<file path="src/rtl/regfile_wb_arbiter_pkg.sv">
`default_nettype none
// +------------------------------------------------------------------+
// | regfile_wb_arbiter_pkg                                           |
// | Shared widths, write-select codes and FIFO entry layout.         |
// | Revision: 1.0                                                    |
// +------------------------------------------------------------------+
package regfile_wb_arbiter_pkg;

    localparam int DATA_W   = 32;
    localparam int ADDR_W   = 3;
    localparam int NUM_REGS = 2 ** ADDR_W;
    localparam int Q_DEPTH  = 4;
    localparam int PCNT_W   = 3;

    localparam logic W_SEL_ALU   = 1'b0;
    localparam logic W_SEL_OTHER = 1'b1;

    // FIFO entry: {addr, data}
    localparam int ENT_W        = ADDR_W + DATA_W;
    localparam int ENT_DATA_LSB = 0;
    localparam int ENT_ADDR_LSB = DATA_W;

    typedef enum logic [1:0] {
        WB_IDLE  = 2'd0,
        WB_ALU   = 2'd1,
        WB_OTHER = 2'd2
    } wb_src_e;

endpackage
`default_nettype wire

</file>
<file path="src/rtl/regfile_wb_arbiter_if.sv">
`default_nettype none
// +------------------------------------------------------------------+
// | regfile_wb_arbiter_if                                            |
// | Write sources, scoreboard status and register-file write port.   |
// | Revision: 1.0                                                    |
// +------------------------------------------------------------------+
interface regfile_wb_arbiter_if;
    import regfile_wb_arbiter_pkg::*;

    logic                alu_valid;
    logic [ADDR_W-1:0]   alu_addr;
    logic [DATA_W-1:0]   alu_data;
    logic                oth_valid;
    logic                oth_ready;
    logic [ADDR_W-1:0]   oth_addr;
    logic [DATA_W-1:0]   oth_data;
    logic                issue_valid;
    logic [ADDR_W-1:0]   issue_addr;
    logic                issue_ready;
    logic [NUM_REGS-1:0] busy;
    logic [PCNT_W-1:0]   q_count;
    logic                waw_err;
    logic                w_enable;
    logic                w_select;
    logic [ADDR_W-1:0]   w_addr;
    logic [DATA_W-1:0]   w_alu;
    logic [DATA_W-1:0]   w_other;

    modport master (
        output alu_valid, alu_addr, alu_data,
        output oth_valid, oth_addr, oth_data,
        output issue_valid, issue_addr,
        input  oth_ready, issue_ready, busy, q_count, waw_err,
        input  w_enable, w_select, w_addr, w_alu, w_other
    );

    modport slave (
        input  alu_valid, alu_addr, alu_data,
        input  oth_valid, oth_addr, oth_data,
        input  issue_valid, issue_addr,
        output oth_ready, issue_ready, busy, q_count, waw_err,
        output w_enable, w_select, w_addr, w_alu, w_other
    );

endinterface
`default_nettype wire

</file>
<file path="src/rtl/regfile_wb_arbiter_fifo.sv">
`default_nettype none
// +------------------------------------------------------------------+
// | wb_fifo                                                          |
// | Synchronous power-of-two FIFO; push when full / pop when empty    |
// | are ignored. Revision: 1.0                                       |
// +------------------------------------------------------------------+
module wb_fifo #(
    parameter int DEPTH = 4,
    parameter int WIDTH = 35
) (
    input  wire logic                   clk,
    input  wire logic                   rst,
    input  wire logic                   push_i,
    input  wire logic [WIDTH-1:0]       din_i,
    input  wire logic                   pop_i,
    output logic      [WIDTH-1:0]       dout_o,
    output logic                        full_o,
    output logic                        empty_o,
    output logic      [$clog2(DEPTH):0] count_o
);

    localparam int PTR_W = $clog2(DEPTH);
    localparam int CNT_W = PTR_W + 1;

    logic [WIDTH-1:0] mem_q [DEPTH];
    logic [PTR_W-1:0] wr_ptr_q, rd_ptr_q;
    logic [CNT_W-1:0] count_q;
    logic             do_push, do_pop;

    assign full_o  = (count_q == CNT_W'(DEPTH));
    assign empty_o = (count_q == '0);
    assign count_o = count_q;
    assign dout_o  = mem_q[rd_ptr_q];
    assign do_push = push_i && !full_o;
    assign do_pop  = pop_i && !empty_o;

    always_ff @(posedge clk) begin
        if (do_push) begin
            mem_q[wr_ptr_q] <= din_i;
        end
    end

    // Pointers wrap naturally because DEPTH is a power of two.
    always_ff @(posedge clk) begin
        if (rst) begin
            wr_ptr_q <= '0;
            rd_ptr_q <= '0;
            count_q  <= '0;
        end else begin
            if (do_push) wr_ptr_q <= wr_ptr_q + PTR_W'(1);
            if (do_pop)  rd_ptr_q <= rd_ptr_q + PTR_W'(1);
            if (do_push && !do_pop)      count_q <= count_q + CNT_W'(1);
            else if (do_pop && !do_push) count_q <= count_q - CNT_W'(1);
        end
    end

endmodule
`default_nettype wire

</file>
<file path="src/rtl/regfile_wb_arbiter.sv">
`default_nettype none
// +------------------------------------------------------------------+
// | regfile_wb_arbiter                                               |
// | Merges ALU and queued long-latency results onto the regfile      |
// | write port and tracks pending writes per register. Rev: 1.0      |
// +------------------------------------------------------------------+
module regfile_wb_arbiter
    import regfile_wb_arbiter_pkg::*;
(
    input  wire logic           clk,
    input  wire logic           rst,
    regfile_wb_arbiter_if.slave bus
);

    logic                fifo_full, fifo_empty, push, pop, issue_fire;
    logic [ENT_W-1:0]    fifo_dout;
    logic [PCNT_W-1:0]   fifo_count;
    logic [ADDR_W-1:0]   head_addr;
    logic [DATA_W-1:0]   head_data;
    wb_src_e             src;
    logic [PCNT_W-1:0]   cnt_q [NUM_REGS];
    logic [PCNT_W-1:0]   cnt_d [NUM_REGS];
    logic [NUM_REGS-1:0] busy;
    logic                waw_err_q, w_enable_q, w_select_q;
    logic [ADDR_W-1:0]   w_addr_q;
    logic [DATA_W-1:0]   w_alu_q, w_other_q;

    wb_fifo #(
        .DEPTH (Q_DEPTH),
        .WIDTH (ENT_W)
    ) u_fifo (
        .clk     (clk),
        .rst     (rst),
        .push_i  (push),
        .din_i   ({bus.oth_addr, bus.oth_data}),
        .pop_i   (pop),
        .dout_o  (fifo_dout),
        .full_o  (fifo_full),
        .empty_o (fifo_empty),
        .count_o (fifo_count)
    );

    assign head_addr = fifo_dout[ENT_ADDR_LSB +: ADDR_W];
    assign head_data = fifo_dout[ENT_DATA_LSB +: DATA_W];
    assign push      = bus.oth_valid && !fifo_full;

    // ALU never stalls, so it always takes priority over the queue.
    always_comb begin
        src = WB_IDLE;
        if (bus.alu_valid)  src = WB_ALU;
        else if (!fifo_empty) src = WB_OTHER;
    end
    assign pop = (src == WB_OTHER);

    assign issue_fire = bus.issue_valid && bus.issue_ready;

    always_comb begin
        for (int i = 0; i < NUM_REGS; i++) begin
            cnt_d[i] = cnt_q[i];
            if (issue_fire && (bus.issue_addr == ADDR_W'(i)) &&
                !(pop && (head_addr == ADDR_W'(i)))) begin
                cnt_d[i] = cnt_q[i] + PCNT_W'(1);
            end else if (pop && (head_addr == ADDR_W'(i)) &&
                         !(issue_fire && (bus.issue_addr == ADDR_W'(i))) &&
                         (cnt_q[i] != '0)) begin
                cnt_d[i] = cnt_q[i] - PCNT_W'(1);
            end
        end
    end

    generate
        for (genvar gi = 0; gi < NUM_REGS; gi++) begin : g_busy
            assign busy[gi] = (cnt_q[gi] != '0);
        end
    endgenerate

    always_ff @(posedge clk) begin
        if (rst) begin
            for (int i = 0; i < NUM_REGS; i++) cnt_q[i] <= '0;
            waw_err_q  <= 1'b0;
            w_enable_q <= 1'b0;
            w_select_q <= W_SEL_ALU;
            w_addr_q   <= '0;
            w_alu_q    <= '0;
            w_other_q  <= '0;
        end else begin
            for (int i = 0; i < NUM_REGS; i++) cnt_q[i] <= cnt_d[i];
            if (bus.alu_valid && busy[bus.alu_addr]) waw_err_q <= 1'b1;
            case (src)
                WB_ALU: begin
                    w_enable_q <= 1'b1;
                    w_select_q <= W_SEL_ALU;
                    w_addr_q   <= bus.alu_addr;
                    w_alu_q    <= bus.alu_data;
                end
                WB_OTHER: begin
                    w_enable_q <= 1'b1;
                    w_select_q <= W_SEL_OTHER;
                    w_addr_q   <= head_addr;
                    w_other_q  <= head_data;
                end
                default: w_enable_q <= 1'b0;
            endcase
        end
    end

    assign bus.oth_ready   = !fifo_full;
    assign bus.issue_ready = (cnt_q[bus.issue_addr] < PCNT_W'(Q_DEPTH));
    assign bus.busy        = busy;
    assign bus.q_count     = fifo_count;
    assign bus.waw_err     = waw_err_q;
    assign bus.w_enable    = w_enable_q;
    assign bus.w_select    = w_select_q;
    assign bus.w_addr      = w_addr_q;
    assign bus.w_alu       = w_alu_q;
    assign bus.w_other     = w_other_q;

endmodule
`default_nettype wire

</file>
<file path="src/flat_wrapper.sv">
// flat-port wrapper written by rule: the top's interface ports become plain ports
module regfile_wb_arbiter_flat import regfile_wb_arbiter_pkg::*;
  (clk, rst, bus_alu_valid, bus_alu_addr, bus_alu_data, bus_oth_valid, bus_oth_addr, bus_oth_data, bus_issue_valid, bus_issue_addr, bus_oth_ready, bus_issue_ready, bus_busy, bus_q_count, bus_waw_err, bus_w_enable, bus_w_select, bus_w_addr, bus_w_alu, bus_w_other);
  regfile_wb_arbiter_if bus_i ();
  input  wire logic clk;
  input  wire logic rst;
  input wire logic [$bits(bus_i.alu_valid)-1:0] bus_alu_valid;
  input wire logic [$bits(bus_i.alu_addr)-1:0] bus_alu_addr;
  input wire logic [$bits(bus_i.alu_data)-1:0] bus_alu_data;
  input wire logic [$bits(bus_i.oth_valid)-1:0] bus_oth_valid;
  input wire logic [$bits(bus_i.oth_addr)-1:0] bus_oth_addr;
  input wire logic [$bits(bus_i.oth_data)-1:0] bus_oth_data;
  input wire logic [$bits(bus_i.issue_valid)-1:0] bus_issue_valid;
  input wire logic [$bits(bus_i.issue_addr)-1:0] bus_issue_addr;
  output wire logic [$bits(bus_i.oth_ready)-1:0] bus_oth_ready;
  output wire logic [$bits(bus_i.issue_ready)-1:0] bus_issue_ready;
  output wire logic [$bits(bus_i.busy)-1:0] bus_busy;
  output wire logic [$bits(bus_i.q_count)-1:0] bus_q_count;
  output wire logic [$bits(bus_i.waw_err)-1:0] bus_waw_err;
  output wire logic [$bits(bus_i.w_enable)-1:0] bus_w_enable;
  output wire logic [$bits(bus_i.w_select)-1:0] bus_w_select;
  output wire logic [$bits(bus_i.w_addr)-1:0] bus_w_addr;
  output wire logic [$bits(bus_i.w_alu)-1:0] bus_w_alu;
  output wire logic [$bits(bus_i.w_other)-1:0] bus_w_other;
  assign bus_i.alu_valid = bus_alu_valid;
  assign bus_i.alu_addr = bus_alu_addr;
  assign bus_i.alu_data = bus_alu_data;
  assign bus_i.oth_valid = bus_oth_valid;
  assign bus_i.oth_addr = bus_oth_addr;
  assign bus_i.oth_data = bus_oth_data;
  assign bus_i.issue_valid = bus_issue_valid;
  assign bus_i.issue_addr = bus_issue_addr;
  assign bus_oth_ready = bus_i.oth_ready;
  assign bus_issue_ready = bus_i.issue_ready;
  assign bus_busy = bus_i.busy;
  assign bus_q_count = bus_i.q_count;
  assign bus_waw_err = bus_i.waw_err;
  assign bus_w_enable = bus_i.w_enable;
  assign bus_w_select = bus_i.w_select;
  assign bus_w_addr = bus_i.w_addr;
  assign bus_w_alu = bus_i.w_alu;
  assign bus_w_other = bus_i.w_other;
  regfile_wb_arbiter u_core (.clk(clk), .rst(rst), .bus(bus_i));
endmodule
</file>
<file path="config.mk">
export PLATFORM = ihp-sg13g2
export DESIGN_NAME = regfile_wb_arbiter_flat
export DESIGN_NICKNAME = d
export VERILOG_FILES = /design/src/rtl/regfile_wb_arbiter_pkg.sv /design/src/rtl/regfile_wb_arbiter_if.sv /design/src/rtl/regfile_wb_arbiter_fifo.sv /design/src/rtl/regfile_wb_arbiter.sv /design/src/flat_wrapper.sv
export SDC_FILE = /design/constraint.sdc
export NUM_CORES = 1
export LEC_CHECK = 0
export BUFFER_PORTS_ARGS = -buffer_cell sg13g2_buf_4
export CORE_MARGIN = 20
export CORE_UTILIZATION = 41
export DETAILED_ROUTE_END_ITERATION = 16
export SKIP_CTS_REPAIR_TIMING = 1
export SLEW_MARGIN = 20
export SYNTH_ARGS = -nofsm -noshare
export SYNTH_HDL_FRONTEND = slang
export SYNTH_HIERARCHICAL = 1
export SYNTH_SLANG_ARGS = --single-unit
</file>
<file path="constraint.sdc">
create_clock -name clk -period 1.8 [get_ports clk]
set_input_delay 0.36 -clock clk [delete_from_list [all_inputs] [get_ports clk]]
set_output_delay 0.36 -clock clk [all_outputs]
set_load 0.01 [all_outputs]
</file>
# Word level (Yosys, flattened, before mapping)
# Memory sizes are Yosys's and may differ from the RTL's. A register that Yosys moved wholly into a read port is not among the register bits.
# Index checks and enable logic that the tools add are counted.
op_classes:
  n_mul: 0
  eq_ne: 17
  addsub: 20
  magnitude_cmp: 2
  muxes: 40
  bitwise_logic: 8
  n_div: 0
  n_reduce_logical: 81
  shifts: 0
op_table:
  columns: ["op", "count"]
  rows:
  - ["$mux W3", 26]
  - ["$logic_and A1 B1 Y1", 47]
  - ["$add A3 B1 Y3 const B", 9]
  - ["$eq A3 B3 Y1 const B", 9]
  - ["$sub A3 B1 Y3 const B", 9]
  - ["$reduce_bool A3 Y1", 8]
  - ["$logic_not A1 Y1", 20]
  - ["$eq A3 B2 Y1 const B", 4]
  - ["$logic_not A3 Y1", 3]
  - ["$mux W2", 4]
  - ["$or A1 B1 Y1", 8]
  - ["$mux W1", 7]
  - ["$eq A3 B1 Y1 const B", 2]
  - ["$pmux W3 S2", 1]
  - ["$add A2 B1 Y2 const B", 2]
  - ["$lt A3 B4 Y1 const B", 1]
  - ["$reduce_bool A2 Y1", 2]
  - ["$bmux W1 S3", 1]
  - ["$lt A3 B3 Y1 const B", 1]
  - ["$eq A2 B1 Y1 const B", 1]
  - ["$eq A2 B2 Y1 const B", 1]
  - ["$pmux W1 S2", 1]
  - ["$reduce_or A2 Y1", 1]
word_totals:
  output_inout_bits: 83
  mem_bits_ro: 0
  ramBits: 164
  latch_bits: 0
  n_memories: 2
  regBits: 77
  in_bits: 78
memory_table:
  columns: ["name", "depth", "width", "rd", "rd_ports_with_merged_regs", "write_ports", "line_no", "text"]
  rows:
  - ["u_core.u_fifo.mem_q", 4, 35, 1, 1, 1, "regfile_wb_arbiter_fifo.sv:25", "logic [WIDTH-1:0] mem_q [DEPTH];"]
  - ["u_core.cnt_q", 8, 3, 9, 0, 8, "regfile_wb_arbiter.sv:21", "logic [PCNT_W-1:0] cnt_q [NUM_REGS];"]

# Logic depth before layout (Yosys ltp)
# Gate-level depths: netlist of run 1.
logic_depth:
  word_depth: 10
  ltp_mapped: 12
  ltp_nobuf: 7

# Hierarchy
# Netlist of run 1, hierarchy kept.
modules_own_cells:
  columns: ["mod", "cells_each", "area_each_um2", "n_inst"]
  rows:
  - ["wb_fifo", 400, 12287.1, 1]
  - ["regfile_wb_arbiter", 553, 8707.3, 1]

# Worst setup path before layout of run 1
# OpenSTA, ideal clock, no wires.
synth_timing:
  path_type: "register to register"
  start: "reg (tool-made name)"
  end: "mem u_core.cnt_q[6][0]"
  setup_ps: 138
  synth_period_minus_slack_ps: 1604
  path_stages_with_launch: 10
  slack_ps: 196
  arrival_ps: 1466
  cell_sequence: "dfrbpq_1 > buf_2 > buf_2 > mux4_1 > nor2_2 > nand3_1 > buf_2 > or2_1 > nand2b_1 > a221oi_1"
synth_lines:
  columns: ["element", "line_no"]
  rows:
  - ["to (decl)", "regfile_wb_arbiter.sv:21"]

==> results.json, run 1 <==
{
  "die_x_um": 266.3,
  "cts_htree_levels": 3,
  "ys_warn_count": 5,
  "cpPeakStageDelay_ps": 420,
  "final_cells": 1401,
  "synth_top_area_cell": "dfrbpq_1",
  "fanout_violations": 0,
  "power_leakage_nw": 1687,
  "grt_antenna_before_repair": 0,
  "fin_crit_ps": 1599,
  "synth.top_cell.area_share": 0.5670,
  "avgSynthCellArea_um2": 22.03,
  "metal4_usage": 0,
  "yosys-top-cells-area": "dfrbpq_1 57%, mux2_1 12%, mux4_1 6.7%",
  "fin_nets": 1479,
  "cts-root-buf": "buf_8",
  "cts_tree": "built",
  "status": "finished clean",
  "n_antenna_cell": 0,
  "cap_violations": 0,
  "drive_above_1_share": 0.1706,
  "grt_use_metal2": 0.1636,
  "core_mm2": 0.05042,
  "syn_area_mm2": 0.02099,
  "slew_headroom": 0.8176,
  "peakVddDrop_mv": 11.19,
  "critical_path.max_fanout": 8,
  "insertion_delay_ps": 300,
  "die_area_mm2": 0.07091,
  "power.density_mw_per_mm2": 577.9,
  "gr-usage-metal3": 0.1225,
  "cts_num_sinks": 243,
  "grt.total_usage": 0.07060,
  "cpMaxStageDelayCell": "buf_1",
  "hold_viol_final": 0,
  "portBuffers": 160,
  "clock_path_buffers": 3,
  "path_common_cell": "buf_1",
  "grt_overflow": 0,
  "path_class": "reg -> reg",
  "tapcell.inserted": 0,
  "yosysUniqueCellTypes": 37,
  "fin_skew_ps": 6.518,
  "cts_buffers": 40,
  "remaining_drc_errors": 0,
  "grt.busiest_layer": "Metal2",
  "place_congestion": 0.5042,
  "synth_seq_cells": 243,
  "final_util": 0.5233,
  "num_rows": 59,
  "finalSetupViolCount": 0,
  "area_growth_pct": 25.67,
  "drt_pass1_iterations": 4,
  "endpoint_kind": "flop",
  "fin_crit_sh": 0.8882,
  "wl_per_cell_um": 27.32,
  "first_global_vias": 8383,
  "syn_inst": 953,
  "cp-start-kind": "flop",
  "total_power_mw": 15.25,
  "antenna_left": 0,
  "grt_pass1_wl_um": 58440,
  "ys.flop_type": "dfrbpq_1",
  "worstPathArrival_ps": 1760,
  "viasPerCell": 5.524,
  "setup_tns_ps": 0,
  "hold_slack_ps": 239.1,
  "start_util": 0.4164,
  "cp_cell_sequence": "buf_1 -> buf_1 -> mux4_1 -> nand2_1 -> a21oi_1",
  "dp_hpwl_um": 29470,
  "required_ps": 1960,
  "tightestPinTransition_ps": 457.3,
  "grt_max_degree": 9,
  "ioPinCount": 161,
  "rsz0062_at_grt": "false",
  "hold_class": "in -> reg",
  "fmax_mhz": 625.5,
  "clkTransAtPathRegs_ps": 30,
  "die_h_um": 266.3,
  "drt_iter0_markers": 300,
  "final_max_slew_viol_count": 0,
  "dp_cells": 1359,
  "wirelength_um": 38280,
  "yosysSeqAreaShare": 0.5670,
  "vias": 7739
}
-- cell usage in the layout (no fill, tap or decap), types with 2 or more instances in the layout --
cell / n
or2_1: 8
nor2b_1: 11
buf_8: 13
nand2_1: 147
nand2b_1: 6
or3_2: 2
mux4_1: 37
or3_1: 5
a21oi_1: 89
inv_1: 29
nand3b_1: 5
xnor2_1: 2
dfrbpq_1: 243
nor3_1: 37
o21ai_1: 22
and3_1: 2
nor2_1: 24
nand4_1: 2
nand2_2: 2
nor3_2: 4
nand3_1: 15
mux2_1: 143
buf_4: 163
nor4_2: 6
buf_1: 62
buf_16: 33
a221oi_1: 15
nor4_1: 6
tiehi: 243
nor2b_2: 2
and2_1: 8
buf_2: 10
-- power by group --
| group | total (mW) | switching, mW | internal (mW) |
|---|---|---|---|
| logic | 1.49 | 0.553 | 0.938 |
| registers | 9.13 | 0.379 | 8.75 |
| clock network | 4.63 | 1.60 | 3.03 |
| total | 15.2 | 2.53 | 12.7 |
-- cell type report --
type | instances | area (um^2)
tie | 243 | 1764
fill | 2707 | 24040
clock buffer | 42 | 1709
sequential | 243 | 11900
timing repair buffer | 239 | 3001
multi-input combinational | 603 | 7822
inverter | 31 | 183.3
-- synthesized netlist by cell type (11+ instances only) --
library cell and instances:
dfrbpq_1 243, nand2_1 147, mux2_1 143, a21oi_1 89, buf_1 41, mux4_1 37, nor3_1 37, inv_1 29
nor2_1 24, o21ai_1 22, buf_8 19, a221oi_1 15, nand3_1 15, nor2b_1 11
-- through the flow --
stage | worst slack (ps) | cell area [um^2]
CTS | 205.7 | 26380
floorplan | 196.4 | 22740
global placement | 220.1 | 24670
finish | 201.3 | 26380
detailed placement | 210.6 | 24670
global route | 89.44 | 26380
-- kinds of logic (layout without fill, tap and decap cells) --
family | Yosys count | in the layout | synth area share
buffers and inverters | 105 | 312 | 0.05972
xor gates and xnor gates | 3 | 3 | 0.002074
AOI/OAI and AO/OA | 126 | 126 | 0.05834
other | 2 | 243 | 0.0006914
muxes | 180 | 180 | 0.1907
DFF | 243 | 243 | 0.5670
and+or+nand+nor | 294 | 294 | 0.1214
-- flip-flops by register name (all words and copies together) (netlist names), named ones only --
name                    flops
u_core/bus.w_enable         1
u_core/u_fifo/rd_ptr_q      2
u_core/bus.w_alu           32
u_core/u_fifo/count_o       3
u_core/bus.waw_err          1
u_core/cnt_q               24
u_core/bus.w_addr           3
u_core/u_fifo/mem_q       140
u_core/u_fifo/wr_ptr_q      2
u_core/bus.w_select         1
u_core/bus.w_other         32
-- worst max-delay path: cells and delay by family (launching register included) --
family	cells	cell delay, ps
flip-flops	1	310
AND/OR/NAND/NOR	1	40
AO/OA/AOI/OAI	1	70
multiplexers	1	330
buffers and inverters	2	720
-- path summary, 6_finish.rpt --
| kind | slack, ps | cells after the start | start | end |
|---|---|---|---|---|
| worst min-delay path | 240 | 3 | bus_alu_data[28] | u_core/bus.w_alu[28]$_SDFFE_PP0P_ |
| worst max register to register | 200 | 5 | flop | u_core/bus.w_other[12]$_SDFFE_PP0P_ |
| worst min register to register | 300 | 2 | u_core/bus.w_other[24]$_SDFFE_PP0P_ | u_core/bus.w_other[24]$_SDFFE_PP0P_ |
| worst max-delay path | 200 | 5 | flop | u_core/bus.w_other[12]$_SDFFE_PP0P_ |
-- layer usage --
metal | vias to the layer above | part of all wire | wire, um
Metal1 | 4234 | - | -
Metal2 | 3448 | 0.52 | 19840
Metal3 | 55 | 0.48 | 18260
Metal4 | 2 | 0.0044 | 169
Metal5 | - | 0.00018 | 7
Note: power is estimated with default switching activity, not from simulation.
==> run 2, diff against run 1 <==
--- a/config.mk
+++ b/config.mk
@@ -6,7 +6,7 @@
 export NUM_CORES = 1
 export LEC_CHECK = 0
 export BUFFER_PORTS_ARGS = -buffer_cell sg13g2_buf_4
-export CORE_MARGIN = 20
+export CORE_MARGIN = 24
 export CORE_UTILIZATION = 41
 export DETAILED_ROUTE_END_ITERATION = 16
 export SKIP_CTS_REPAIR_TIMING = 1
==> run 2 against run 1 <==
Worst hold slack is essentially flat. Maximum frequency decreased by 0.70%. Largest power group unchanged. Sequential share of layout area rose by 0.065 points. Clock skew up 3.4 ps. Clock power is essentially flat. Core utilization fell by 0.076 points. Via count grew 0.67%. Highest routed layer is now Metal4. First-iteration DRC count down 12%. Critical path depth is 2 higher. Power shrank 0.27%.
==> results.json, run 2 (synthesis gave the netlist of run 1 again) <==
{
  "fmax_mhz": 621.1,
  "tapcell.inserted": 0,
  "cts_buffers": 40,
  "area_growth_pct": 25.49,
  "endpoint_kind": "flop",
  "peakVddDrop_mv": 6.579,
  "hold_class": "in -> reg",
  "worstPathArrival_ps": 1790,
  "fanout_violations": 0,
  "dp_hpwl_um": 30300,
  "clkTransAtPathRegs_ps": 30,
  "drt_iter0_markers": 265,
  "vias": 7791,
  "cts_num_sinks": 243,
  "grt_overflow": 0,
  "required_ps": 1980,
  "drive_above_1_share": 0.1695,
  "grt.total_usage": 0.06706,
  "final_max_slew_viol_count": 0,
  "cts_htree_levels": 3,
  "fin_crit_sh": 0.8945,
  "finalSetupViolCount": 0,
  "path_class": "reg -> reg",
  "dp_cells": 1362,
  "cp-start-kind": "flop",
  "setup_tns_ps": 0,
  "hold_viol_final": 0,
  "wl_per_cell_um": 27.60,
  "drt_pass1_iterations": 4,
  "worst-path-buf-inv": 1,
  "die_h_um": 274.3,
  "critical_path.max_fanout": 8,
  "fin_nets": 1482,
  "num_rows": 59,
  "antenna_left": 0,
  "viasPerCell": 5.549,
  "ioPinCount": 161,
  "grt_antenna_before_repair": 0,
  "fin_crit_ps": 1610,
  "status": "finished clean",
  "tightestPinTransition_ps": 421.5,
  "n_antenna_cell": 0,
  "cpPeakStageDelay_ps": 270,
  "die_x_um": 274.3,
  "r2r_cells": 7,
  "start_util": 0.4164,
  "largest_reg_flops": 140,
  "cp_cell_sequence": "buf_2 -> mux4_1 -> nor3_1 -> nand2_2 -> and2_1 -> a21oi_1 -> mux2_1",
  "die_area_mm2": 0.07523,
  "crit_cells": 7,
  "portBuffers": 160,
  "power_leakage_nw": 1683,
  "cts_tree": "built",
  "wirelength_um": 38750,
  "clock_path_buffers": 3,
  "place_congestion": 0.5817,
  "power.density_mw_per_mm2": 577.1,
  "hold_depth": 3,
  "cap_violations": 0,
  "core_mm2": 0.05042,
  "grt_pass1_wl_um": 59780,
  "remaining_drc_errors": 0,
  "rsz0062_at_grt": "false",
  "hold_slack_ps": 239.3,
  "fillers": 2720,
  "fin_skew_ps": 9.966,
  "insertion_delay_ps": 290,
  "cpMaxStageDelayCell": "dfrbpq_1",
  "cts-root-buf": "buf_8",
  "grt_max_degree": 9,
  "slew_headroom": 0.8319,
  "top_register": "u_core/u_fifo/mem_q",
  "cp_top_family": "simple AND/OR/NAND/NOR gates",
  "first_global_vias": 8510,
  "final_cells": 1404,
  "final_cell_mix": "243 x dfrbpq_1, 243 x tiehi, 163 x buf_4, 147 x nand2_1, 143 x mux2_1"
}
==> run 2: area by class of cell <==
class                   instances  area (um^2)  area share
tie cells                     243         1764     0.06694
inverters                      31        183.3    0.006956
multi-input cells             603         7822      0.2969
repair buffers                242         2963      0.1125
flip-flops and latches        243        11900      0.4519
clock buffers                  42         1709     0.06488
==> run 2: per-stage QoR <==
step	total power, mW	utilization	area, um^2	setup WS [ps]
after floorplan	10.16	-	22740	196.4
after global placement	10.64	0.4886	24640	234.4
after detailed placement	10.68	0.4886	24640	212.8
after CTS	15.31	0.5225	26350	221.8
after global routing	15.71	0.5225	26350	88.78
final	15.20	0.5225	26350	189.9
==> run 2: worst paths after layout <==
path | startpoint | end | slack [ps]
setup / recovery | flop | u_core/cnt_q[1][0]$_SDFFE_PP0P_ | 190
setup reg to reg | flop | u_core/cnt_q[1][0]$_SDFFE_PP0P_ | 190
hold / removal | bus_alu_data[1] | u_core/bus.w_alu[1]$_SDFFE_PP0P_ | 240
hold reg to reg | u_core/bus.w_other[28]$_SDFFE_PP0P_ | u_core/bus.w_other[28]$_SDFFE_PP0P_ | 300
==> run 2: routing by layer <==
metal	part of all wire	vias up	wire length, um	track usage
Metal1	-	4242	-	-
Metal2	0.52	3498	20210	0.1559
Metal3	0.47	51	18380	0.1160
Metal4	0.0042	0	163	0
Metal5	0	-	0	0
==> run 2: where the power goes <==
group	internal [mW]	switching [mW]
sequential	8.75	0.374
combinational	0.931	0.553
clock	3.03	1.57
==> run 2: worst register-to-register path, stage delays in order, from the launching register on <==
cell and delay (ps):
dfrbpq_1 270, buf_2 210, mux4_1 250, nor3_1 240, nand2_2 150, and2_1 130
a21oi_1 80, mux2_1 170
==> run 3, diff against run 2 <==
--- a/config.mk
+++ b/config.mk
@@ -5,10 +5,10 @@
 export SDC_FILE = /design/constraint.sdc
 export NUM_CORES = 1
 export LEC_CHECK = 0
-export BUFFER_PORTS_ARGS = -buffer_cell sg13g2_buf_4
 export CORE_MARGIN = 24
 export CORE_UTILIZATION = 41
 export DETAILED_ROUTE_END_ITERATION = 16
+export DONT_BUFFER_PORTS = 1
 export SKIP_CTS_REPAIR_TIMING = 1
 export SLEW_MARGIN = 20
 export SYNTH_ARGS = -nofsm -noshare
==> run 3 against run 2 <==
Worst setup slack better by 33 ps. Power decreased by 1.7%. Core utilization shrank 5.0 points. Largest cell class unchanged. Clock power about the same. Die area unchanged. Critical path type unchanged. Count of clock-buffer cells in the layout unchanged. Highest routed layer unchanged. Sequential power rose by 0.4%. Clock skew about the same. Register-to-register slack better by 30 ps. Critical path depth down 1.
==> results.json, run 3 (synthesis gave the netlist of run 1 again) <==
{
  "slew_headroom": 0.8192,
  "setup_tns_ps": 0,
  "ioPinCount": 161,
  "dp_hpwl_um": 28350,
  "final_cell_mix": "243 x dfrbpq_1, 243 x tiehi, 147 x nand2_1, 143 x mux2_1, 89 x a21oi_1",
  "grt_overflow": 0,
  "reg2reg_to": "u_core/cnt_q[6][0]$_SDFFE_PP0P_",
  "critical_path.max_fanout": 6,
  "power.density_mw_per_mm2": 627.2,
  "cts_tree": "built",
  "viasPerCell": 5.910,
  "cts_buffers": 40,
  "hold_depth": 1,
  "hold_class": "in -> reg",
  "die_h_um": 274.3,
  "start_util": 0.4164,
  "largest_reg_flops": 140,
  "drt_pass1_iterations": 4,
  "num_rows": 59,
  "stdcell_area_mm2": 0.02383,
  "endpoint_kind": "flop",
  "grt_antenna_before_repair": 0,
  "top_register": "u_core/u_fifo/mem_q",
  "dpl_cell_area_mm2": 0.02212,
  "tightestPinTransition_ps": 453.4,
  "fin_crit_ps": 1578,
  "cts_htree_levels": 3,
  "fin_crit_sh": 0.8764,
  "total_power_mw": 14.95,
  "hold_slack_ps": 134.5,
  "final_util": 0.4727,
  "r2r_setup_slack_ps": 220,
  "remaining_drc_errors": 0,
  "die_x_um": 274.3,
  "dp_cells": 1178,
  "required_ps": 1950,
  "first_global_vias": 7664,
  "vias": 7210,
  "setup_ws_ps": 222.5,
  "worstPathArrival_ps": 1730,
  "portBuffers": 0,
  "drt_iter0_markers": 280,
  "insertion_delay_ps": 290,
  "antenna_left": 0,
  "drive_above_1_share": 0.06230,
  "rsz0062_at_grt": "false",
  "core_mm2": 0.05042,
  "clkTransAtPathRegs_ps": 30,
  "fin_skew_ps": 10.13,
  "clock_path_buffers": 3,
  "grt_max_degree": 101,
  "r2r_cells": 6,
  "cap_violations": 0,
  "crit_end": "u_core/cnt_q[6][0]$_SDFFE_PP0P_",
  "cts_num_sinks": 243,
  "cp-start-kind": "flop",
  "die_area_mm2": 0.07523,
  "hold_viol_final": 0,
  "fanout_violations": 0,
  "path_class": "reg -> reg",
  "status": "finished clean",
  "wirelength_um": 37660,
  "area_growth_pct": 13.53,
  "pre_cts_slack_ps": 222.2,
  "fmax_mhz": 633.9,
  "final_max_slew_viol_count": 0,
  "wl_per_cell_um": 30.87,
  "tapcell.inserted": 0,
  "peakVddDrop_mv": 7.048,
  "grt.total_usage": 0.06456,
  "final_cells": 1220,
  "finalSetupViolCount": 0,
  "n_antenna_cell": 0,
  "cts-root-buf": "buf_8",
  "fin_nets": 1298,
  "grt_pass1_wl_um": 56920,
  "power_leakage_nw": 1805,
  "place_congestion": 0.5858
}
## run 3: how the worst min path moves through the flow
stage | start | end | slack, ps
2_1_floorplan | u_core/u_fifo/mem_q[1][0]$_DFFE_PP_ | u_core/u_fifo/mem_q[1][0]$_DFFE_PP_ | 300
3_3_place_gp | u_core/u_fifo/mem_q[2][21]$_DFFE_PP_ | u_core/u_fifo/mem_q[2][21]$_DFFE_PP_ | 310
3_5_place_dp | u_core/u_fifo/mem_q[1][18]$_DFFE_PP_ | u_core/u_fifo/mem_q[1][18]$_DFFE_PP_ | 310
4_1_cts | bus_alu_valid | u_core/bus.w_select$_SDFFE_PP0P_ | 120
5_1_grt | bus_alu_valid | u_core/bus.w_select$_SDFFE_PP0P_ | 120
6_report | bus_alu_valid | u_core/bus.w_select$_SDFFE_PP0P_ | 130
## run 3: final cells by class
| class | instances | area, um^2 |
|---|---|---|
| flip-flops and latches | 243 | 11900 |
| tie cells | 243 | 1764 |
| repair buffers | 58 | 451.8 |
| inverters | 31 | 183.3 |
| multi-input cells | 603 | 7822 |
| fillers | 2797 | 26590 |
| clock buffers | 42 | 1709 |
## run 3: power by group
group | switching, mW | total [mW] | internal [mW]
clock | 1.59 | 4.61 | 3.03
sequential | 0.407 | 9.16 | 8.75
combinational | 0.427 | 1.18 | 0.751
total | 2.42 | 14.9 | 12.5
## run 3: critical path: stages (launching register included)
cell and delay [ps]:
dfrbpq_1 290, mux4_1 340, nor2_2 130, nand3_1 250, or2_1 200, nand2b_1 100, a221oi_1 130
## run 3: metal layers
metal | global-route usage | up-vias | wire [um]
Metal1 | - | 3872 | -
Metal2 | 0.1481 | 3283 | 19200
Metal3 | 0.1132 | 55 | 18100
Metal4 | 0 | 0 | 357
Metal5 | 0 | - | 0
